The PDK used here is IHP SG13G2 with a modified .lib file: the timing, capacitance and power values were changed, while the .lef, .gds and wire RC files are unchanged. All results below are for the modified .lib, and differ from what the original PDK gives.

[config.mk]
export PLATFORM = ihp-sg13g2
export DESIGN_NAME = mem_arbiter
export DESIGN_NICKNAME = d
export VERILOG_FILES = /design/src/rtl/mem_arbiter_pkg.sv /design/src/rtl/mem_arbiter_arb_rr2.sv /design/src/rtl/mem_arbiter.sv
export SDC_FILE = /design/constraint.sdc
export NUM_CORES = 1
export LEC_CHECK = 0
export BUFFER_PORTS_ARGS = -buffer_cell sg13g2_buf_4
export CAP_MARGIN = 20
export CORE_ASPECT_RATIO = 0.9
export CORE_MARGIN = 18
export CORE_UTILIZATION = 48
export DETAILED_ROUTE_END_ITERATION = 7
export LIB_FILES = /design/modified/sg13g2_stdcell_typ_1p20V_25C.lib
export PLACE_DENSITY = 0.81
export SLEW_MARGIN = 20
export SYNTH_ARGS = -nofsm -noshare
export SYNTH_HDL_FRONTEND = slang
export SYNTH_HIERARCHICAL = 1
export SYNTH_SLANG_ARGS = --single-unit
[constraint.sdc]
create_clock -name clk -period 2 [get_ports clk]
set_input_delay 0 -clock clk [delete_from_list [all_inputs] [get_ports clk]]
set_output_delay 0 -clock clk [all_outputs]
set_load 0.01 [all_outputs]
[src/rtl/mem_arbiter_pkg.sv]
// Shared definitions for the instruction/data RAM arbiter.
//   - FSM state encoding (2 bits)
//   - device index constants (DEV_IF = instruction fetch, DEV_ID = instruction decoder)
//   - default RAM address/data widths
package mem_arbiter_pkg;

    localparam int unsigned ADDR_WIDTH_DEF = 10;
    localparam int unsigned DATA_WIDTH_DEF = 32;

    typedef enum logic [1:0] {
        ST_IDLE   = 2'd0,
        ST_ACCESS = 2'd1,
        ST_ACK    = 2'd2
    } state_t;

    localparam logic DEV_IF = 1'b0;
    localparam logic DEV_ID = 1'b1;

endpackage

[src/rtl/mem_arbiter_arb_rr2.sv]
// Combinational 2-way round-robin picker with burst lock.
// Ports:
//   req[1:0]    per-device request (bit0 = device 1, bit1 = device 2)
//   last_grant  index of the most recent owner
//   lock        most recent owner holds a burst lock
//   valid       at least one request present
//   winner      index of the selected device (meaningful when valid)
module arb_rr2
    import mem_arbiter_pkg::*;
(
    input  logic [1:0] req,
    input  logic       last_grant,
    input  logic       lock,
    output logic       valid,
    output logic       winner
);

    // A live lock beats round-robin; a tie goes to whoever did not win last.
    always_comb begin
        valid  = |req;
        winner = DEV_IF;
        if (lock && req[last_grant]) begin
            winner = last_grant;
        end else if (req == 2'b01) begin
            winner = DEV_IF;
        end else if (req == 2'b10) begin
            winner = DEV_ID;
        end else if (req == 2'b11) begin
            winner = ~last_grant;
        end
    end

endmodule

[src/rtl/mem_arbiter.sv]
// Arbiter sharing the single-port instruction/data RAM between instruction
// fetch (device 1) and the instruction decoder (device 2).
// Each access takes IDLE -> ACCESS -> ACK; read data is taken by the device
// straight from the RAM output during its do_ack cycle.
// Ports:
//   clk, reset                 clock, asynchronous active-high reset
//   devices_mem_en/we/burst_en per-device request, write, burst qualifiers
//   device_N_mem_addr/di       per-device address and write data
//   devices_do_ack             one-cycle completion pulse per device
//   mem_en/we/addr/di          registered RAM-side controls
//   grant_owner                current or most recent owner (debug)
module mem_arbiter
    import mem_arbiter_pkg::*;
#(
    parameter int unsigned ADDR_WIDTH = ADDR_WIDTH_DEF,
    parameter int unsigned DATA_WIDTH = DATA_WIDTH_DEF,
    parameter int unsigned MAX_BURST  = 4
) (
    input  logic                  clk,
    input  logic                  reset,
    input  logic [1:0]            devices_mem_en,
    input  logic [1:0]            devices_mem_we,
    input  logic [1:0]            devices_burst_en,
    input  logic [ADDR_WIDTH-1:0] device_1_mem_addr,
    input  logic [DATA_WIDTH-1:0] device_1_mem_di,
    input  logic [ADDR_WIDTH-1:0] device_2_mem_addr,
    input  logic [DATA_WIDTH-1:0] device_2_mem_di,
    output logic [1:0]            devices_do_ack,
    output logic                  mem_en,
    output logic                  mem_we,
    output logic [ADDR_WIDTH-1:0] mem_addr,
    output logic [DATA_WIDTH-1:0] mem_di,
    output logic                  grant_owner
);

    localparam int unsigned BEAT_W = $clog2(MAX_BURST + 1);

    state_t              state;
    logic                last_grant;
    logic                lock;
    logic [BEAT_W-1:0]   beat_cnt;

    logic                pick_valid;
    logic                pick_winner;
    logic [ADDR_WIDTH-1:0] sel_addr;
    logic [DATA_WIDTH-1:0] sel_di;
    logic                sel_we;

    arb_rr2 u_arb (
        .req        (devices_mem_en),
        .last_grant (last_grant),
        .lock       (lock),
        .valid      (pick_valid),
        .winner     (pick_winner)
    );

    // Request payload of the device the picker selected.
    always_comb begin
        sel_addr = device_1_mem_addr;
        sel_di   = device_1_mem_di;
        sel_we   = devices_mem_we[0];
        if (pick_winner == DEV_ID) begin
            sel_addr = device_2_mem_addr;
            sel_di   = device_2_mem_di;
            sel_we   = devices_mem_we[1];
        end
    end

    // Access sequencer; reset drops mem_en/mem_we at once so an in-flight
    // write never reaches the RAM edge.
    always_ff @(posedge clk or posedge reset) begin
        if (reset) begin
            state          <= ST_IDLE;
            last_grant     <= DEV_ID;
            lock           <= 1'b0;
            beat_cnt       <= '0;
            mem_en         <= 1'b0;
            mem_we         <= 1'b0;
            mem_addr       <= '0;
            mem_di         <= '0;
            devices_do_ack <= 2'b00;
            grant_owner    <= 1'b0;
        end else begin
            case (state)
                ST_IDLE: begin
                    if (pick_valid) begin
                        mem_en      <= 1'b1;
                        mem_we      <= sel_we;
                        mem_addr    <= sel_addr;
                        mem_di      <= sel_di;
                        last_grant  <= pick_winner;
                        grant_owner <= pick_winner;
                        // Granting anyone but the previous owner ends its burst.
                        if (pick_winner != last_grant) begin
                            lock     <= 1'b0;
                            beat_cnt <= '0;
                        end
                        state <= ST_ACCESS;
                    end
                end
                ST_ACCESS: begin
                    mem_en         <= 1'b0;
                    mem_we         <= 1'b0;
                    devices_do_ack <= (last_grant == DEV_ID) ? 2'b10 : 2'b01;
                    state          <= ST_ACK;
                end
                ST_ACK: begin
                    devices_do_ack <= 2'b00;
                    // Extend the burst until the owner has had MAX_BURST grants.
                    if (devices_burst_en[last_grant] &&
                        (beat_cnt < BEAT_W'(MAX_BURST - 1))) begin
                        lock     <= 1'b1;
                        beat_cnt <= beat_cnt + BEAT_W'(1);
                    end else begin
                        lock     <= 1'b0;
                        beat_cnt <= '0;
                    end
                    state <= ST_IDLE;
                end
                default: begin
                    state <= ST_IDLE;
                end
            endcase
        end
    end

endmodule
[ihp-sg13g2_excerpts/config.mk]
# Excerpt of ihp-sg13g2/config.mk
# The design's config.mk overrides what is set with ?=.
export DONT_USE_CELLS += \
sg13g2_lgcp_1 \
sg13g2_sighold \
sg13g2_slgcp_1 \
sg13g2_dfrbp_2
export IO_PLACER_V ?= Metal2
export IO_PLACER_H ?= Metal3
export MIN_ROUTING_LAYER    ?= Metal2
export MAX_ROUTING_LAYER    ?= Metal5
[ihp-sg13g2_excerpts/tech.lef]
# Excerpt of ihp-sg13g2/lef/sg13g2_tech.lef
LAYER Metal1
  TYPE ROUTING ;
  DIRECTION HORIZONTAL ;
  PITCH 0.42 ;
  WIDTH 0.16 ;
END Metal1
LAYER Metal2
  TYPE ROUTING ;
  DIRECTION VERTICAL ;
  PITCH 0.48 ;
  WIDTH 0.20 ;
END Metal2
LAYER Metal3
  TYPE ROUTING ;
  DIRECTION HORIZONTAL ;
  PITCH 0.42 ;
  WIDTH 0.20 ;
END Metal3
LAYER Metal4
  TYPE ROUTING ;
  DIRECTION VERTICAL ;
  PITCH 0.48 ;
  WIDTH 0.20 ;
END Metal4
LAYER Metal5
  TYPE ROUTING ;
  DIRECTION HORIZONTAL ;
  PITCH 0.42 ;
  WIDTH 0.20 ;
END Metal5
# Excerpt of ihp-sg13g2/lef/sg13g2_stdcell.lef
SITE CoreSite
  CLASS CORE ;
  SIZE 0.48 BY 3.78 ;
END CoreSite
[ihp-sg13g2_excerpts/setRC.tcl]
# Excerpt of ihp-sg13g2/setRC.tcl
# kohm/um and pF/um, for estimates until the routed wires are extracted.
set_layer_rc -layer Metal2 -resistance 2.53519E-03 -capacitance 1.69121E-04
set_layer_rc -layer Metal3 -resistance 1.54329E-03 -capacitance 1.82832E-04
set_layer_rc -layer Metal4 -resistance 6.31424E-04 -capacitance 1.66454E-04
set_layer_rc -layer Metal5 -resistance 6.84051E-04 -capacitance 8.57431E-05
set_wire_rc -signal -resistance 2.07259E-03 -capacitance 1.73072E-04
set_wire_rc -clock -resistance 2.48603E-03 -capacitance 1.44812E-04
[ihp-sg13g2_excerpts/modified/cells.lib]
/* modified .lib (not the original values) */
/* An excerpt, not the whole library; the values are the modified ones that the flow read. It holds,
   for a selection of cell families, the type with the most total area after synthesis of run 1. It
   also covers part of the worst setup path after layout of run 1. Some of that path's arcs have
   their delay table, with only the index points near the path's slews and loads. Where several
   tables fit an arc's edges, the slowest sets its delay; tables that set no delay on this path are
   left out. The other tables are samples, cut to their first index points. Other cells, attributes
   and tables are omitted. */
/* /design/modified/sg13g2_stdcell_typ_1p20V_25C.lib (modified) */
library (sg13g2_stdcell_typ_1p20V_25C) {
  delay_model : table_lookup;
  capacitive_load_unit (1,pf);
  leakage_power_unit : "1pW";
  time_unit : "1ns";
  voltage_unit : "1V";
  input_threshold_pct_fall : 50;
  input_threshold_pct_rise : 50;
  nom_voltage : 1.2;
  output_threshold_pct_fall : 50;
  output_threshold_pct_rise : 50;
  slew_lower_threshold_pct_fall : 20;
  slew_lower_threshold_pct_rise : 20;
  slew_upper_threshold_pct_fall : 80;
  slew_upper_threshold_pct_rise : 80;
  power_lut_template (POWER_7x7ds1) {
    variable_1 : input_transition_time;
    variable_2 : total_output_net_capacitance;
  }
  lu_table_template (TIMING_DELAY_7x7ds1) {
    variable_1 : input_net_transition;
    variable_2 : total_output_net_capacitance;
  }
  power_lut_template (passive_POWER_7x1ds1) {
    variable_1 : input_transition_time;
  }
  cell (sg13g2_a21oi_1) {
    area : 9.072;
    cell_leakage_power : 161.413;
    pin (Y) {
      direction : "output";
      function : "!((A1*A2)+B1)";
      timing () {
        related_pin : "A2";
        timing_sense : negative_unate;
        timing_type : combinational;
        cell_rise (TIMING_DELAY_7x7ds1) {
          index_1 ("0.0186, 0.0966");
          index_2 ("0.001, 0.0234, 0.039, 0.0648");
          values ( \
            "0.0505499, 0.171535, 0.254654, 0.392113", \
            "0.0764745, 0.202066, 0.285315, 0.422727" \
          );
        }
      }
    }
    pin (A1) {
      direction : "input";
      capacitance : 0.00274267;
    }
    pin (A2) {
      direction : "input";
      capacitance : 0.00277504;
    }
    pin (B1) {
      direction : "input";
      capacitance : 0.00261924;
    }
  }
  cell (sg13g2_and2_1) {
    area : 9.072;
    cell_leakage_power : 103.208;
    pin (X) {
      direction : "output";
      function : "(A*B)";
      timing () {
        related_pin : "A";
        timing_sense : positive_unate;
        timing_type : combinational;
        cell_rise (TIMING_DELAY_7x7ds1) {
          index_1 ("0.0186, 0.0966");
          index_2 ("0.001, 0.0234, 0.039");
          values ( \
            "0.0914905, 0.186413, 0.246723", \
            "0.135912, 0.232178, 0.292383" \
          );
        }
      }
    }
    pin (A) {
      direction : "input";
      capacitance : 0.00195777;
    }
    pin (B) {
      direction : "input";
      capacitance : 0.00195281;
    }
  }
  cell (sg13g2_buf_16) {
    area : 45.36;
    cell_leakage_power : 2216.62;
    pin (X) {
      direction : "output";
      function : "A";
      internal_power () {
        related_pin : "A";
        rise_power (POWER_7x7ds1) {
          index_1 ("0.0186, 0.0966, 0.174");
          index_2 ("0.001, 0.3744, 0.624");
          values ( \
            "0.0761774, 0.0847728, 0.0853457", \
            "0.0749795, 0.0809455, 0.0829254", \
            "0.0761998, 0.079638, 0.0802307" \
          );
        }
      }
    }
    pin (A) {
      direction : "input";
      capacitance : 0.0138104;
    }
  }
  cell (sg13g2_buf_2) {
    area : 9.072;
    pin (X) {
      direction : "output";
      function : "A";
      timing () {
        related_pin : "A";
        timing_sense : positive_unate;
        timing_type : combinational;
        cell_rise (TIMING_DELAY_7x7ds1) {
          index_1 ("0.174, 0.3294");
          index_2 ("0.001, 0.0468, 0.078");
          values ( \
            "0.12362, 0.19995, 0.245924", \
            "0.160432, 0.241203, 0.286427" \
          );
        }
      }
    }
    pin (A) {
      direction : "input";
      capacitance : 0.0021216;
    }
  }
  cell (sg13g2_dfrbpq_1) {
    area : 48.9888;
    cell_leakage_power : 576.883;
    pin (Q) {
      direction : "output";
      function : "IQ";
      timing () {
        related_pin : "CLK";
        timing_sense : non_unate;
        timing_type : rising_edge;
        cell_rise (TIMING_DELAY_7x7ds1) {
          index_1 ("0.0186, 0.0966, 0.174");
          index_2 ("0.001, 0.0234, 0.039, 0.0648");
          values ( \
            "0.204769, 0.290238, 0.346982, 0.441132", \
            "0.253987, 0.34021, 0.397106, 0.490786", \
            "0.287613, 0.373677, 0.430559, 0.524225" \
          );
        }
      }
    }
    pin (CLK) {
      direction : "input";
      capacitance : 0.0026035;
      internal_power () {
        rise_power (passive_POWER_7x1ds1) {
          index_1 ("0.0186, 0.0966");
          values ( \
            "0.0152446, 0.0147115" \
          );
        }
      }
    }
    pin (D) {
      direction : "input";
      capacitance : 0.00133444;
    }
    pin (RESET_B) {
      direction : "input";
      capacitance : 0.00478146;
    }
    ff (IQ,IQN) {
      clear : "RESET_B'";
      clocked_on : "CLK";
      next_state : "D";
    }
  }
  cell (sg13g2_inv_1) {
    area : 5.4432;
    pin (Y) {
      direction : "output";
      function : "!(A)";
      timing () {
        related_pin : "A";
        timing_sense : negative_unate;
        timing_type : combinational;
        cell_fall (TIMING_DELAY_7x7ds1) {
          index_1 ("0.0966, 0.174, 0.3294");
          index_2 ("0.001, 0.0234");
          values ( \
            "0.0424621, 0.1261", \
            "0.0539353, 0.162528", \
            "0.0684459, 0.217039" \
          );
        }
      }
    }
    pin (A) {
      direction : "input";
      capacitance : 0.00252336;
    }
  }
  cell (sg13g2_inv_8) {
    area : 18.144;
    cell_leakage_power : 493.727;
    pin (Y) {
      direction : "output";
      function : "!(A)";
    }
    pin (A) {
      direction : "input";
      capacitance : 0.0197566;
    }
  }
  cell (sg13g2_mux2_1) {
    area : 18.144;
    cell_leakage_power : 273.436;
    pin (X) {
      direction : "output";
      function : "(!S*A0)+(S*A1)";
      timing () {
        related_pin : "S";
        timing_sense : negative_unate;
        timing_type : combinational;
        when : "(A0 * !A1)";
        cell_fall (TIMING_DELAY_7x7ds1) {
          index_1 ("0.0966, 0.174");
          index_2 ("0.001, 0.0234");
          values ( \
            "0.20811, 0.287976", \
            "0.233852, 0.313575" \
          );
        }
      }
      internal_power () {
        related_pin : "S";
        rise_power (POWER_7x7ds1) {
          index_1 ("0.0186, 0.0966, 0.174");
          index_2 ("0.001, 0.0234");
          values ( \
            "0.00862293, 0.0089845", \
            "0.00853616, 0.00887939", \
            "0.00850652, 0.00878249" \
          );
        }
      }
    }
    pin (A0) {
      direction : "input";
      capacitance : 0.00319763;
    }
    pin (A1) {
      direction : "input";
      capacitance : 0.0033173;
    }
    pin (S) {
      direction : "input";
      capacitance : 0.00580786;
    }
  }
  cell (sg13g2_nand2b_1) {
    area : 9.072;
    cell_leakage_power : 150.483;
    pin (Y) {
      direction : "output";
      function : "!(!A_N*B)";
      timing () {
        related_pin : "A_N";
        timing_sense : positive_unate;
        timing_type : combinational;
        cell_rise (TIMING_DELAY_7x7ds1) {
          index_1 ("0.0186, 0.0966");
          index_2 ("0.001, 0.0234, 0.039");
          values ( \
            "0.0489645, 0.110509, 0.151419", \
            "0.0803146, 0.142396, 0.183481" \
          );
        }
      }
    }
    pin (A_N) {
      direction : "input";
      capacitance : 0.00239913;
    }
    pin (B) {
      direction : "input";
      capacitance : 0.00323715;
    }
  }
  cell (sg13g2_nor2b_1) {
    area : 9.072;
    cell_leakage_power : 141.981;
    pin (Y) {
      direction : "output";
      function : "!(A+!B_N)";
      timing () {
        related_pin : "A";
        timing_sense : negative_unate;
        timing_type : combinational;
        cell_rise (TIMING_DELAY_7x7ds1) {
          index_1 ("0.0186, 0.0966, 0.174");
          index_2 ("0.001, 0.0234");
          values ( \
            "0.032143, 0.15296", \
            "0.0530112, 0.185058", \
            "0.0642608, 0.21549" \
          );
        }
      }
    }
    pin (A) {
      direction : "input";
      capacitance : 0.00266037;
    }
    pin (B_N) {
      direction : "input";
      capacitance : 0.002062;
    }
  }
  cell (sg13g2_o21ai_1) {
    area : 9.072;
    cell_leakage_power : 111.443;
    pin (Y) {
      direction : "output";
      function : "!((A1+A2)*B1)";
      timing () {
        related_pin : "A1";
        timing_sense : negative_unate;
        timing_type : combinational;
        cell_rise (TIMING_DELAY_7x7ds1) {
          index_1 ("0.0186, 0.0966");
          index_2 ("0.001, 0.0234, 0.039");
          values ( \
            "0.0755309, 0.252699, 0.374012", \
            "0.107744, 0.289316, 0.410949" \
          );
        }
      }
    }
    pin (A1) {
      direction : "input";
      capacitance : 0.00313554;
    }
    pin (A2) {
      direction : "input";
      capacitance : 0.00310676;
    }
    pin (B1) {
      direction : "input";
      capacitance : 0.00298496;
    }
  }
  cell (sg13g2_or2_1) {
    area : 9.072;
    cell_leakage_power : 174.64;
    pin (X) {
      direction : "output";
      function : "(A+B)";
      timing () {
        related_pin : "A";
        timing_sense : positive_unate;
        timing_type : combinational;
        cell_rise (TIMING_DELAY_7x7ds1) {
          index_1 ("0.0186, 0.0966, 0.174");
          index_2 ("0.001, 0.0234, 0.039");
          values ( \
            "0.0535484, 0.116224, 0.157485", \
            "0.0888539, 0.152027, 0.193338", \
            "0.111622, 0.175621, 0.216894" \
          );
        }
      }
    }
    pin (A) {
      direction : "input";
      capacitance : 0.00232062;
    }
    pin (B) {
      direction : "input";
      capacitance : 0.00215929;
    }
  }
  cell (sg13g2_xnor2_1) {
    area : 14.5152;
    cell_leakage_power : 319.418;
    pin (Y) {
      direction : "output";
      function : "!(A^B)";
    }
    pin (A) {
      direction : "input";
      capacitance : 0.00663371;
    }
    pin (B) {
      direction : "input";
      capacitance : 0.00600421;
    }
  }
  cell (sg13g2_xor2_1) {
    area : 14.5152;
    pin (X) {
      direction : "output";
      function : "(A^B)";
      timing () {
        related_pin : "A";
        timing_sense : positive_unate;
        timing_type : combinational;
        when : "!B";
        cell_fall (TIMING_DELAY_7x7ds1) {
          index_1 ("0.0186, 0.0966");
          index_2 ("0.001, 0.0234");
          values ( \
            "0.126226, 0.214834", \
            "0.167878, 0.257946" \
          );
        }
      }
    }
    pin (A) {
      direction : "input";
      capacitance : 0.00677942;
    }
    pin (B) {
      direction : "input";
      capacitance : 0.00606002;
    }
  }
}
# results with the modified .lib
== Word level (Yosys, flattened, before mapping) ==
Cells that the tools add are included.

* Flip-flop bits (word level): 54
* Input bits: 92
* Output and inout port bits: 47
* Logic and storage cells: 59

* Add/subtract/negate cells: 1
* $lt $le $gt $ge: 2
* Equal/unequal tests: 8
* Multiplexer cells: 27
* Bitwise gates (word level): 1
* Reductions and logical operators: 10

{| class="wikitable"
|+ Operators with widths
! cell !! number
|-
| $mux 32 || 1
|-
| $mux 1 || 14
|-
| $mux 10 || 1
|-
| $mux 3 || 3
|-
| $pmux 2 s2 || 2
|-
| $eq 2x2->1 const B || 3
|-
| $pmux 1 s2 || 3
|-
| $pmux 3 s2 || 1
|-
| $reduce_bool 2->1 || 3
|-
| $eq 2x1->1 const B || 2
|-
| $mux 2 || 2
|-
| $ne 2x2->1 const B || 2
|-
| $reduce_and 2->1 || 2
|-
| $add 3x1->3 const B || 1
|-
| $lt 3x2->1 const B || 1
|-
| $reduce_and 3->1 || 1
|-
| $logic_and 1x1->1 || 2
|-
| $logic_not 2->1 || 1
|-
| $lt 1x2->1 const B || 1
|-
| $reduce_or 2->1 || 1
|-
| $ne 1x1->1 || 1
|-
| $not 1->1 || 1
|}

== Depth between registers and ports, before layout ==
Gate-level depths: netlist of run 1.

* Depth in word-level cells: 9
* Mapped depth: 9
* Depth with buffers taken out: 6

== Cells and area by module ==
The synthesis of run 1 kept the hierarchy.

{| class="wikitable"
|+ Modules (own cells, without submodules)
! module !! instances !! cells an instance !! area an instance (µm²) !! seq. area each (µm²)
|-
| mem_arbiter || 1 || 188 || 4849.9 || 2596.4
|-
| arb_rr2 || 1 || 4 || 38.1 || 0.0
|}

== Worst setup path before layout of run 1 ==
Ideal clock, no wire load.

* Kind: register to register
* Start: reg last_grant
* End: reg mem_addr[9]
* Setup time: 0.163 ns
* Arrival time: 1.256 ns
* Data required time: 1.837 ns
* Slack: 0.581 ns
* Cell stages (with the launch flop): 9
* Path buffers: 3
* Clock period less this slack: 1.419 ns
* Cells stage by stage: dfrbpq_1 > buf_1 > inv_1 > xor2_1 > a21oi_1 > buf_4 > buf_2 > mux2_1 > mux2_1

* Word-level cells in the longest chain between the ends: 6
* Elaborated cells on any way between the ends: 9
* Classes of those cells: mux (7); bitwise (1); reduce/logical (1)

{| class="wikitable"
|+ RTL lines
! what !! RTL line !! text
|-
| from (decl) || mem_arbiter.sv:39 || <nowiki>logic last_grant;</nowiki>
|-
| from (signal assigned) || mem_arbiter.sv:91 || <nowiki>last_grant <= pick_winner;</nowiki>
|-
| $not 1->1 || mem_arbiter_arb_rr2.sv:29 || <nowiki>winner = ~last_grant;</nowiki>
|-
| $mux 1 || mem_arbiter_arb_rr2.sv:28 || <nowiki>end else if (req == 2'b11) begin</nowiki>
|-
| $mux 1 || mem_arbiter_arb_rr2.sv:26 || <nowiki>end else if (req == 2'b10) begin</nowiki>
|-
| $mux 1 || mem_arbiter_arb_rr2.sv:24 || <nowiki>end else if (req == 2'b01) begin</nowiki>
|-
| $mux 1 (*) || mem_arbiter_arb_rr2.sv:22 || <nowiki>if (lock && req[last_grant]) begin</nowiki>
|-
| named net pick_winner || mem_arbiter.sv:44 || <nowiki>logic pick_winner;</nowiki>
|-
| $mux 10 (*) || mem_arbiter.sv:62 || <nowiki>if (pick_winner == DEV_ID) begin</nowiki>
|-
| to (signal assigned) || mem_arbiter.sv:89 || <nowiki>mem_addr <= sel_addr;</nowiki>
|-
| to (decl) || mem_arbiter.sv:31 || <nowiki>output logic [ADDR_WIDTH-1:0] mem_addr,</nowiki>
|}

The timed path passes the listed nets; every way through them passes the cells marked *. The select of a mux whose other input is x is not followed.
A chain may end at the register's enable or synchronous reset.

== Worst setup path in the final report of run 1 ==
* Start: reg last_grant
* End: reg mem_di[7]

* Word-level cells in the longest chain between the ends: 6
* Elaborated cells on any way between the ends: 9
* Classes of those cells: mux (7); bitwise (1); reduce/logical (1)

{| class="wikitable"
|+ RTL lines
! what !! RTL line !! text
|-
| $not 1->1 || mem_arbiter_arb_rr2.sv:29 ||
|-
| $mux 1 || mem_arbiter_arb_rr2.sv:28 ||
|-
| $mux 1 || mem_arbiter_arb_rr2.sv:26 ||
|-
| $mux 1 || mem_arbiter_arb_rr2.sv:24 ||
|-
| $mux 1 (*) || mem_arbiter_arb_rr2.sv:22 ||
|-
| named net pick_winner || mem_arbiter.sv:44 ||
|-
| $mux 32 (*) || mem_arbiter.sv:62 ||
|-
| to (signal assigned) || mem_arbiter.sv:90 || <nowiki>mem_di <= sel_di;</nowiki>
|-
| to (decl) || mem_arbiter.sv:32 || <nowiki>output logic [DATA_WIDTH-1:0] mem_di,</nowiki>
|}

Marked as above.

== The excerpt's cells in the synthesized netlist of run 1 ==
{| class="wikitable"
|+ Instances and area
! library cell !! number !! area of all instances (µm²)
|-
| dfrbpq_1 || 53 || 2596.4
|-
| mux2_1 || 82 || 1487.8
|-
| buf_16 || 5 || 226.8
|-
| a21oi_1 || 6 || 54.4
|-
| nand2b_1 || 5 || 45.4
|-
| inv_8 || 2 || 36.3
|-
| o21ai_1 || 4 || 36.3
|-
| inv_1 || 5 || 27.2
|-
| and2_1 || 2 || 18.1
|-
| buf_2 || 2 || 18.1
|-
| nor2b_1 || 2 || 18.1
|-
| xnor2_1 || 1 || 14.5
|-
| xor2_1 || 1 || 14.5
|-
| or2_1 || 1 || 9.1
|-
| types not in the excerpt (10) || 21 || 284.8
|-
| total || 192 || 4888.0
|}

== Worst setup path after layout of run 1, arc by arc ==
Loads are pin plus wire capacitance. Wire resistance can move a delay away from a plain table lookup.

* Kind: register to register
* Clock arrival at the launching flip-flop: 0.2326 ns

{| class="wikitable"
|+ Arc by arc
! library cell !! arc !! transitions !! input wire delay (ns) !! slew at the input (ns) !! fanout !! load (pF) !! cell delay (ns)
|-
| dfrbpq_1 || CLK -> Q || rise -> rise || 0.0000 || 0.0511 || 7 || 0.0282 || 0.3284
|-
| inv_1 || A -> Y || rise -> fall || 0.0001 || 0.1571 || 1 || 0.0070 || 0.0793
|-
| xor2_1 || A -> X || fall -> fall || 0.0000 || 0.0547 || 1 || 0.0042 || 0.1580
|-
| a21oi_1 || A2 -> Y || fall -> rise || 0.0000 || 0.0765 || 5 || 0.0289 || 0.2234
|-
| buf_2 || A -> X || rise -> rise || 0.0004 || 0.2370 || 7 || 0.0438 || 0.2113
|-
| buf_1 || A -> X || rise -> rise || 0.0002 || 0.1062 || 3 || 0.0220 || 0.1550
|-
| mux2_1 || S -> X || rise -> fall || 0.0002 || 0.1022 || 1 || 0.0069 || 0.2311
|-
| mux2_1 || A1 -> X || fall -> fall || 0.0001 || 0.0540 || 1 || 0.0032 || 0.1438
|}

* Arrival time: 1.7637 ns
* Data required time: 2.0785 ns
* Slack: 0.3148 ns

# results with the modified .lib
==> results of run 1 <==
[power breakdown]
part           switching [mW]  internal [mW]  total (mW)
Sequential              0.207           2.98        3.18
Combinational           0.623           1.16        1.78
Clock                   0.207          0.177       0.384
Total                    1.04           4.31        5.35
[final timing paths]
kind	from	endpoint	depth (start not counted)
worst max-delay path	last_grant	mem_di[7]	7
worst min-delay path	devices_burst_en[0]	lock	4
worst max register to register	last_grant	mem_di[7]	7
worst min register to register	mem_en	mem_en	2
max in group asynchronous	reset	mem_di[11]	4
min in group asynchronous	reset	mem_addr[5]	2
[synth_stat cells]
cell type  instances
a21o_1             2
a21oi_1            6
a221oi_1           2
a22oi_1            1
and2_1             2
buf_1              1
buf_16             5
buf_2              2
buf_4              4
dfrbpq_1          53
inv_1              5
inv_8              2
mux2_1            82
mux2_2             5
nand2_1            1
nand2b_1           5
nand2b_2           1
nand3_1            2
nor2_1             2
nor2b_1            2
o21ai_1            4
or2_1              1
xnor2_1            1
xor2_1             1
[worst max-delay path, delay by kind of cell (launching register included)]
| family | cells | cell delay, ns |
|---|---|---|
| XOR/XNOR | 1 | 0.16 |
| buffers and inverters | 3 | 0.44 |
| AO/OA/AOI/OAI | 1 | 0.22 |
| flip-flops | 1 | 0.33 |
| multiplexers | 2 | 0.37 |
[metrics by stage]
stage	cell area (sq um)	hold slack [ns]	total power, mW	utilization (%)
after floorplan	4890	0.160	4.36	-
after global placement	6780	0.242	4.99	67.6
after detailed placement	6780	0.235	5.02	67.6
after CTS	6940	0.0472	5.40	69.2
after global routing	6940	0.0406	5.58	69.2
final	6940	0.0594	5.35	69.2
[final cells by class]
| type | instances | area (sq um) |
|---|---|---|
| multi-input cells | 120 | 1920 |
| flip-flops and latches | 53 | 2600 |
| fillers | 455 | 3080 |
| repair buffers | 164 | 2220 |
| inverters | 7 | 63.5 |
| clock buffers | 9 | 131 |
| clock inverters | 3 | 16.3 |
[per-layer routing]
metal | vias up | global-route usage [%] | share of wire, %
Metal5 | - | 0 | 0.087
Metal4 | 2 | 0 | 0.73
Metal3 | 16 | 11.3 | 42
Metal2 | 868 | 19.8 | 58
Metal1 | 1052 | - | -
[state kept, by name (all words and copies together) (netlist names)]
name,count
mem_en,1
devices_do_ack,2
state,2
lock,1
mem_we,1
mem_di,32
last_grant,1
grant_owner,1
beat_cnt,2
mem_addr,10
[kinds of logic (layout without fill, tap and decap cells)]
group           after synthesis  in the layout  share of synthesized area [%]
mux                          87             87                           32.5
flops                        53             53                           53.1
buf+inv                      19            183                           7.65
simple gates                 16             16                           2.97
compound gates               15             15                           3.19
xor+xnor                      2              2                          0.594
==> flow_summary.yaml, run 1 <==
timing:
  setup_tns_ns: 0
  slew-limit-headroom_pct: 89.1
  fin_ws_ns: 0.315
  setup_viol: 0
  rsz0062_at_grt: "false"
  timing.final.crit_share_pct: 84.3
  max_freq_mhz: 593
  finalHoldViolCount: 0
  clock_skew_ns: 0.00521
  drv_slew: 0
  worstMarginPinSlew_ns: 0.273
  finalCriticalPeriod_ns: 1.69
  drv_fanout: 0
clock_network:
  ctsHoldBuffers: 1
  cts.path.max_buffers: 2
  htree_levels: 3
  cts.sinks: 53
  postCtsSetupBuffers: 0
  cts_resized: 0
  clk_pin_slew_ns: 0.05
  cts-root-buf: "buf_4"
  clock_latency_ns: 0.23
  cts_tree: "done"
  cts_buffers: 9
final_layout:
  syn2layout_area_growth_pct: 42.0
  final_cells: 356
  mostFrequentLayoutCells: "buf_4 (147), mux2_1 (82), dfrbpq_1 (53)"
  layout_commonest_cell: "buf_4"
  num-nets-final: 447
  layout-drive-gt1-share_pct: 46.1
  num_antenna_cells: 0
detailed_routing:
  wl_um: 10300
  postRouteAntennaNets: 0
  wire_per_inst_um: 29.0
  drtPass1Iterations: 4
  metal4_length_um: 75
  num_vias: 1938
  wl_metal3_um: 4310
  via_per_inst: 5.44
  drtIter0Drc: 93
  drc: 0
  wl_metal2_um: 5950
global_route:
  antenna_found_initial: 0
  grt_remaining_overflow: 0
  grt_pass1_wl_um: 15400
  grt_pass1_vias: 2203
  track_usage_pct: 7.57
  grt_max_degree: 9
worst_setup_path:
  crit_chain: "inv_1 -> xor2_1 -> a21oi_1 -> buf_2 -> buf_1 -> mux2_1 -> mux2_1"
  crit_required_ns: 2.08
  end_kind: "register"
  r2r_setup_slack_ns: 0.31
  critPathSlowestCell: "dfrbpq_1"
  crit_type: "register to register"
  arrival_ns: 1.76
  critPathMaxFanout: 7
  slowest_delay_ns: 0.33
  cp-start-kind: "register"
  timing.critical_path.mode_cell: "mux2_1"
min_path:
  hold_path.class: "input port to register"
placed_design:
  hpwl_um: 8780
  post-place-ws_ns: 0.339
  dpl.cell_count: 343
  io_buffers: 138
  place_congestion: 0.545
yosys:
  synth_largest_area_cell: "dfrbpq_1"
  syn_area_per_cell_sq_um: 25.5
  synth_seq_cells: 53
  netlist_area_sq_um: 4890
  syn-instance-count: 192
  seq_area_frac_synth_pct: 53.1
  ys_top_cells_by_area: "dfrbpq_1 (53%), mux2_1 (30%), buf_16 (4.6%), mux2_2 (2.0%), buf_4 (1.2%)"
  yosysTopAreaCellShare_pct: 53.1
  synth_cell_types: 24
  yosysWarnings: 4
  syn-num-nets: 284
floorplanning:
  die_w_um: 142
  die_h_um: 132
  taps: 0
  ioPinCount: 139
  fp.coreArea_sq_um: 10000
  die_area_sq_um: 18800
  rows: 25
  start_util_pct: 48.8
run_status:
  status: "completed"
flow_run:
  cap_violations: 0
power:
  power_density_nw_per_um2: 771
  power.leakage_nw: 292
  peakVddDrop_mv: 4.96
No activity file was read; power rests on OpenSTA's default activity.
==> inputs of run 2 (changes only) <==
ABC_AREA = 1   (was unset)
CORE_UTILIZATION = 47   (was 48)
PLACE_DENSITY = 0.8   (was 0.81)
clock period = 1.6 ns   (was 2 ns; I/O delays follow)
# results with the modified .lib
==> run 2 against run 1 <==
  * Final area grew 13%
  * Core utilization up 14 points
  * Clock skew fell by 0.0030 ns
  * Critical path depth down 1
  * Global-route usage is 2.4 points higher
  * Sequential share of layout area is 4.4 points lower
  * Sequential power is 22% higher
  * Highest routed layer is now Metal4
  * Critical path type unchanged
  * Via count is 46% higher
  * Register-to-register slack got worse by 0.26 ns
  * Flip-flop and latch count unchanged
  * Clock power up 29%
  * Synthesized area is 5.0% lower
==> flow_summary.yaml, run 2 <==
run_status:
  status: "completed"
worst_setup_path:
  end_kind: "register"
  crit_chain: "nor3_2 -> buf_1 -> buf_2 -> nand3_1 -> nand3_1 -> dlygate4sd3_1"
  critPathMaxFanout: 7
  crit_type: "register to register"
  cp-start-kind: "register"
  slowest_delay_ns: 0.38
  path_buf_inv: 3
  crit_family: "buffers and inverters"
  arrival_ns: 1.63
  critPathSlowestCell: "dlygate4sd3_1"
  crit_required_ns: 1.69
  timing.critical_path.mode_cell: "nand3_1"
timing:
  fin_ws_ns: 0.0576
  finalCriticalPeriod_ns: 1.54
  max_freq_mhz: 648
  drv_fanout: 0
  setup_tns_ns: 0
  slew-limit-headroom_pct: 91.3
  finalHoldViolCount: 0
  worstMarginPinSlew_ns: 0.217
  timing.final.crit_share_pct: 96.4
  setup_viol: 0
  rsz0062_at_grt: "false"
  clock_skew_ns: 0.00217
  finalHoldWorstSlack_ns: 0.0183
  drv_slew: 0
yosys:
  synth_cell_types: 18
  yosysTopAreaCellShare_pct: 55.9
  syn-instance-count: 294
  synth_seq_cells: 53
  yosysWarnings: 4
  netlist_area_sq_um: 4640
  netlist_top_cells_count: "nand2_1 (55), dfrbpq_1 (53), a21oi_1 (42)"
  ys_top_cells_by_area: "dfrbpq_1 (56%), nand2_1 (8.6%), a21oi_1 (8.2%), o21ai_1 (7.0%), nor2b_1 (6.8%)"
  ys_dominant_reg_cell: "dfrbpq_1"
  syn_area_per_cell_sq_um: 15.8
  syn-num-nets: 386
  yosysMostFrequentCell: "nand2_1"
  seq_area_frac_synth_pct: 55.9
  synth_largest_area_cell: "dfrbpq_1"
global_route:
  antenna_found_initial: 0
  grt_pass1_vias: 2843
  grt_remaining_overflow: 0
  track_usage_pct: 9.98
  grt_pass1_wl_um: 20200
  grt_max_degree: 9
clock_network:
  cts_buffers: 9
  cts.sinks: 53
  clock_latency_ns: 0.24
  cts_tree: "done"
  cts-root-buf: "buf_4"
  cts.path.max_buffers: 2
  postCtsSetupBuffers: 0
  htree_levels: 3
  clk_pin_slew_ns: 0.05
final_layout:
  num_antenna_cells: 0
  layout-drive-gt1-share_pct: 30.3
  mostFrequentLayoutCells: "buf_4 (147), dlygate4sd3_1 (58), nand2_1 (55)"
  top_register: "mem_di"
  top_regs: "mem_di: 32 flops, mem_addr: 10 flops"
  largest_reg_flops: 32
  syn2layout_area_growth_pct: 69.4
  layout_commonest_cell: "buf_4"
  num-nets-final: 612
  postLayoutCellArea_sq_um: 7860
detailed_routing:
  wire_per_inst_um: 26.4
  drtIter0Drc: 155
  num_vias: 2836
  wl_um: 13800
  via_per_inst: 5.44
  drtPass1Iterations: 4
  drc: 0
  postRouteAntennaNets: 0
floorplanning:
  die_w_um: 141
  taps: 0
  fp.coreArea_sq_um: 9450
  die_h_um: 130
  ioPinCount: 139
  die_area_sq_um: 18300
  rows: 24
  start_util_pct: 49.1
placed_design:
  placed_cell_area_sq_um: 6760
  io_buffers: 138
  hpwl_um: 9970
  place_congestion: 0.583
  post-place-ws_ns: 0.210
min_path:
  hold_path.class: "input port to register"
power:
  fin_total_pwr_mw: 6.40
  peakVddDrop_mv: 9.30
  power_density_nw_per_um2: 815
  power.leakage_nw: 240
flow_run:
  cap_violations: 0
==> run 2: final timing paths <==
check	from	to	slack [ns]	cells past startpoint
hold reg to reg	mem_di[17]	mem_di[17]	0.37	2
setup / recovery	state[1]	mem_di[22]	0.06	6
hold / removal	device_1_mem_di[11]	mem_di[11]	0.02	4
setup reg to reg	state[1]	mem_di[22]	0.06	6
max in group asynchronous	reset	mem_addr[4]	0.93	4
min in group asynchronous	reset	mem_di[14]	0.19	2
==> run 2: cells by family (layout without fill, tap and decap cells) <==
family / Yosys count / after routing / share of synthesized area [%]
buffers and inverters: 32 / 259 / 5.08
and+or+nand+nor: 130 / 130 / 23.4
DFF: 53 / 53 / 55.9
AOI/OAI and AO/OA: 79 / 79 / 15.6
==> run 2: cell type report <==
class / instances / area [sq um]
multi-input cells: 209 / 1810
flip-flops and latches: 53 / 2600
inverters: 13 / 72.6
repair buffers: 234 / 3240
clock buffers: 9 / 131
fillers: 328 / 1590
clock inverters: 3 / 16.3
==> run 2: timing repair <==
action / CTS / global route
resized for setup: 0 / 4
endpoints found under the setup margin: 0 / 3
hold buffers: 53 / 5
endpoints found under the hold margin: 43 / 5
==> run 2: power by group <==
| part | total [mW] | internal (mW) | switching [mW] |
|---|---|---|---|
| sequential | 3.87 | 3.64 | 0.227 |
| combinational | 2.04 | 1.10 | 0.944 |
| clock | 0.495 | 0.221 | 0.274 |
| total | 6.40 | 4.96 | 1.44 |
==> run 2: per-layer routing <==
layer	global-route usage, %	routed length [um]	vias to the layer above	share of wire (%)
Metal4	0.919	724	0	5.3
Metal2	27.0	7700	1286	56
Metal3	13.6	5330	79	39
Metal5	0	0	-	0
Metal1	-	-	1471	-
==> run 2: through the flow <==
stage	utilization [%]	instances
final	83.2	521
after global placement	71.5	451
after global routing	83.2	521
after detailed placement	71.5	451
after CTS	82.3	516
after floorplan	-	294
==> run 2: worst min-delay path, cell delays in order <==
cell	delay (ns)
buf_4	0.06
nor2b_1	0.06
a21oi_1	0.04
o21ai_1	0.05
==> inputs of run 3 (changes only) <==
--- a/config.mk
+++ b/config.mk
@@ -19,3 +19,2 @@
 export SYNTH_HDL_FRONTEND = slang
-export SYNTH_HIERARCHICAL = 1
 export SYNTH_SLANG_ARGS = --single-unit
==> constraint.sdc (replaced) <==
create_clock -name clk -period 1.6 [get_ports clk]
set_input_delay 0.16 -clock clk [delete_from_list [all_inputs] [get_ports clk]]
set_output_delay 0.16 -clock clk [all_outputs]
set_load 0.01 [all_outputs]
# results with the modified .lib
==> run 3 against run 2 <==
  * Power down 1.5%
  * Worst setup slack better by 0.22 ns
  * Synthesized cell count down 3.7%
  * Largest cell class is now flip-flops and latches
  * Worst hold slack better by 0.092 ns
  * Wire length down 17%
  * Die area down 0.72%
  * Register-to-register slack better by 0.22 ns
  * Maximum frequency up 16%
  * Sequential share of layout area up 5.4 points
  * Flip-flop and latch count unchanged
  * Non-clock buffer count down 61
  * Largest power group unchanged
  * Core utilization down 11 points
==> flow_summary.yaml, run 3 <==
run_status:
  status: "completed"
power:
  power_density_nw_per_um2: 935
  peakVddDrop_mv: 18.0
  clkPwrFrac_pct: 7.6
  sw_frac_of_total_pct: 22.4
  share_comb_of_total_power_pct: 30.5
  p_int_mw: 4.90
  power_switching_mw: 1.41
  seq_power_share_pct: 61.9
  power.leakage_nw: 261
detailed_routing:
  metal4_length_um: 112
  via_per_inst: 5.19
  drtPass1Iterations: 4
  wire_per_inst_um: 25.1
  num_vias: 2355
  drc: 0
  wl_um: 11400
  postRouteAntennaNets: 0
  wl_metal2_um: 5660
  drtIter0Drc: 127
  wl_metal3_um: 5600
yosys:
  yosysTopAreaCellShare_pct: 56.5
  synth_cell_types: 17
  syn-instance-count: 283
  netlist_area_sq_um: 4600
  ys_top_cells_by_area: "dfrbpq_1 (56%), nand2_1 (20%), nand3_1 (9.3%), buf_8 (4.6%), nand2_2 (2.8%)"
  synth_largest_area_cell: "dfrbpq_1"
  yosysMostFrequentCell: "nand2_1"
  syn-num-nets: 375
  ys_dominant_reg_cell: "dfrbpq_1"
  netlist_top_cells_count: "nand2_1 (128), dfrbpq_1 (53), nand3_1 (47)"
  seq_area_frac_synth_pct: 56.5
  syn_area_per_cell_sq_um: 16.2
  synth_seq_cells: 53
  yosysWarnings: 1
timing:
  rsz0062_at_grt: "false"
  drv_fanout: 0
  drv_slew: 0
  finalHoldViolCount: 0
  slew-limit-headroom_pct: 91.1
  finalCriticalPeriod_ns: 1.33
  clock_skew_ns: 0.00380
  max_freq_mhz: 754
  setup_tns_ns: 0
  setup_viol: 0
  timing.final.crit_share_pct: 82.9
  worstMarginPinSlew_ns: 0.222
global_route:
  grt_pass1_wl_um: 17500
  grt_max_degree: 9
  grt_pass1_vias: 2574
  grt_remaining_overflow: 0
  antenna_found_initial: 0
  track_usage_pct: 8.65
floorplanning:
  die_w_um: 140
  die_area_sq_um: 18200
  fp.coreArea_sq_um: 9410
  rows: 24
  die_h_um: 130
  taps: 0
  start_util_pct: 48.9
  ioPinCount: 139
final_layout:
  largest_reg_flops: 32
  top_regs: "mem_di: 32 flops, mem_addr: 10 flops"
  n_fill_cell: 434
  final-seq-area_sq_um: 2600
  layout_commonest_cell: "buf_4"
  final_cells: 454
  top_register: "mem_di"
  mostFrequentLayoutCells: "buf_4 (147), nand2_1 (128), dfrbpq_1 (53)"
  syn2layout_area_growth_pct: 46.9
  layout-drive-gt1-share_pct: 37.7
  num-nets-final: 545
  multi_input_area_sq_um: 1680
  num_antenna_cells: 0
worst_setup_path:
  critPathSlowestCell: "dfrbpq_1"
  critPathMaxFanout: 8
  cp-start-kind: "register"
  end_kind: "register"
  path_buf_inv: 3
  crit_family: "buffers and inverters"
  crit_chain: "inv_4 -> a21oi_2 -> nand2_2 -> a21oi_2 -> buf_2 -> buf_2 -> nand2_1 -> nand3_1"
  arrival_ns: 1.40
  crit_type: "register to register"
  crit_required_ns: 1.68
  slowest_delay_ns: 0.33
placed_design:
  io_buffers: 138
  dpl.cell_count: 442
  place_congestion: 0.551
  hpwl_um: 9810
clock_network:
  clk_pin_slew_ns: 0.05
  cts.sinks: 53
  ctsHoldBuffers: 0
  cts_resized: 0
  cts_tree: "done"
  cts-root-buf: "buf_4"
  htree_levels: 3
  cts.path.max_buffers: 2
  cts_buffers: 9
  postCtsSetupBuffers: 0
  clock_latency_ns: 0.23
min_path:
  hold_path.class: "input port to register"
flow_run:
  cap_violations: 0
## run 3: cell types whose count changed in the layout (fill, tap and decap cells not counted), moves of 2 or more
cell and delta:
a21oi_1 -37, buf_1 -5, buf_2 +2, dlygate4sd3_1 -58
inv_1 -4, nand2_1 +73, nand2_2 +12, nand3_1 +21
nand3b_1 -2, nor2_1 -5, nor2b_1 -34, o21ai_1 -32
## run 3: final cells by class
class	instances	area share [%]
clock buffer	9	1.94
clock inverter	3	0.242
timing repair buffer	173	33.6
sequential	53	38.5
multi-input combinational	207	24.9
inverter	9	0.806
## run 3: power by group through the flow
stage	clock network (mW)	registers, mW	logic (mW)
after global placement	0	3.92	1.89
final	0.480	3.90	1.92
after global routing	0.540	3.95	2.12
after detailed placement	0	3.94	1.95
after floorplan	0	4.01	0.874
after CTS	0.492	3.91	1.95
## run 3: worst reg2reg max path, delay by kind of cell (launching register included)
kind / cells / stage delay (ns)
buffers and inverters: 3 / 0.43
DFF: 1 / 0.33
and+or+nand+nor: 3 / 0.19
AOI/OAI and AO/OA: 2 / 0.21
## run 3: cell families (layout without fill, tap and decap cells)
kind of cell | Yosys count | after routing | synth area share, %
flip-flops | 53 | 53 | 56.5
AO/OA/AOI/OAI | 12 | 12 | 2.68
buffers and inverters | 23 | 194 | 6.91
AND/OR/NAND/NOR | 195 | 195 | 33.9
## run 3: stage by stage
stage               instance area [sq um]  power (mW)  util, %  hold WS, ns  setup WS (ns)
detailed placement                   6600        5.89     70.2        0.357          0.295
global placement                     6600        5.81     70.2        0.352          0.360
floorplan                            4600        4.89        -        0.285          0.180
finish                               6750        6.31     71.8        0.110          0.274
global route                         6750        6.61     71.8       0.0900          0.152
CTS                                  6750        6.35     71.8        0.104          0.272
## run 3: metal layers
metal | track usage (%) | share of wire [%] | up-vias
Metal3 | 14.7 | 49 | 21
Metal2 | 20.5 | 50 | 1044
Metal5 | 0 | 0 | -
Metal4 | 0 | 0.98 | 0
Metal1 | - | - | 1290
## run 3: path summary, 6_finish.rpt
check,start,to,slack (ns),cells past startpoint
min in group asynchronous,reset,beat_cnt[0],0.32,2
max in group asynchronous,reset,mem_addr[4],0.87,4
worst min-delay path,device_2_mem_di[3],mem_di[3],0.11,3
worst max-delay path,last_grant,mem_addr[2],0.27,8
worst max register to register,last_grant,mem_addr[2],0.27,8
worst min register to register,grant_owner,grant_owner,0.37,1
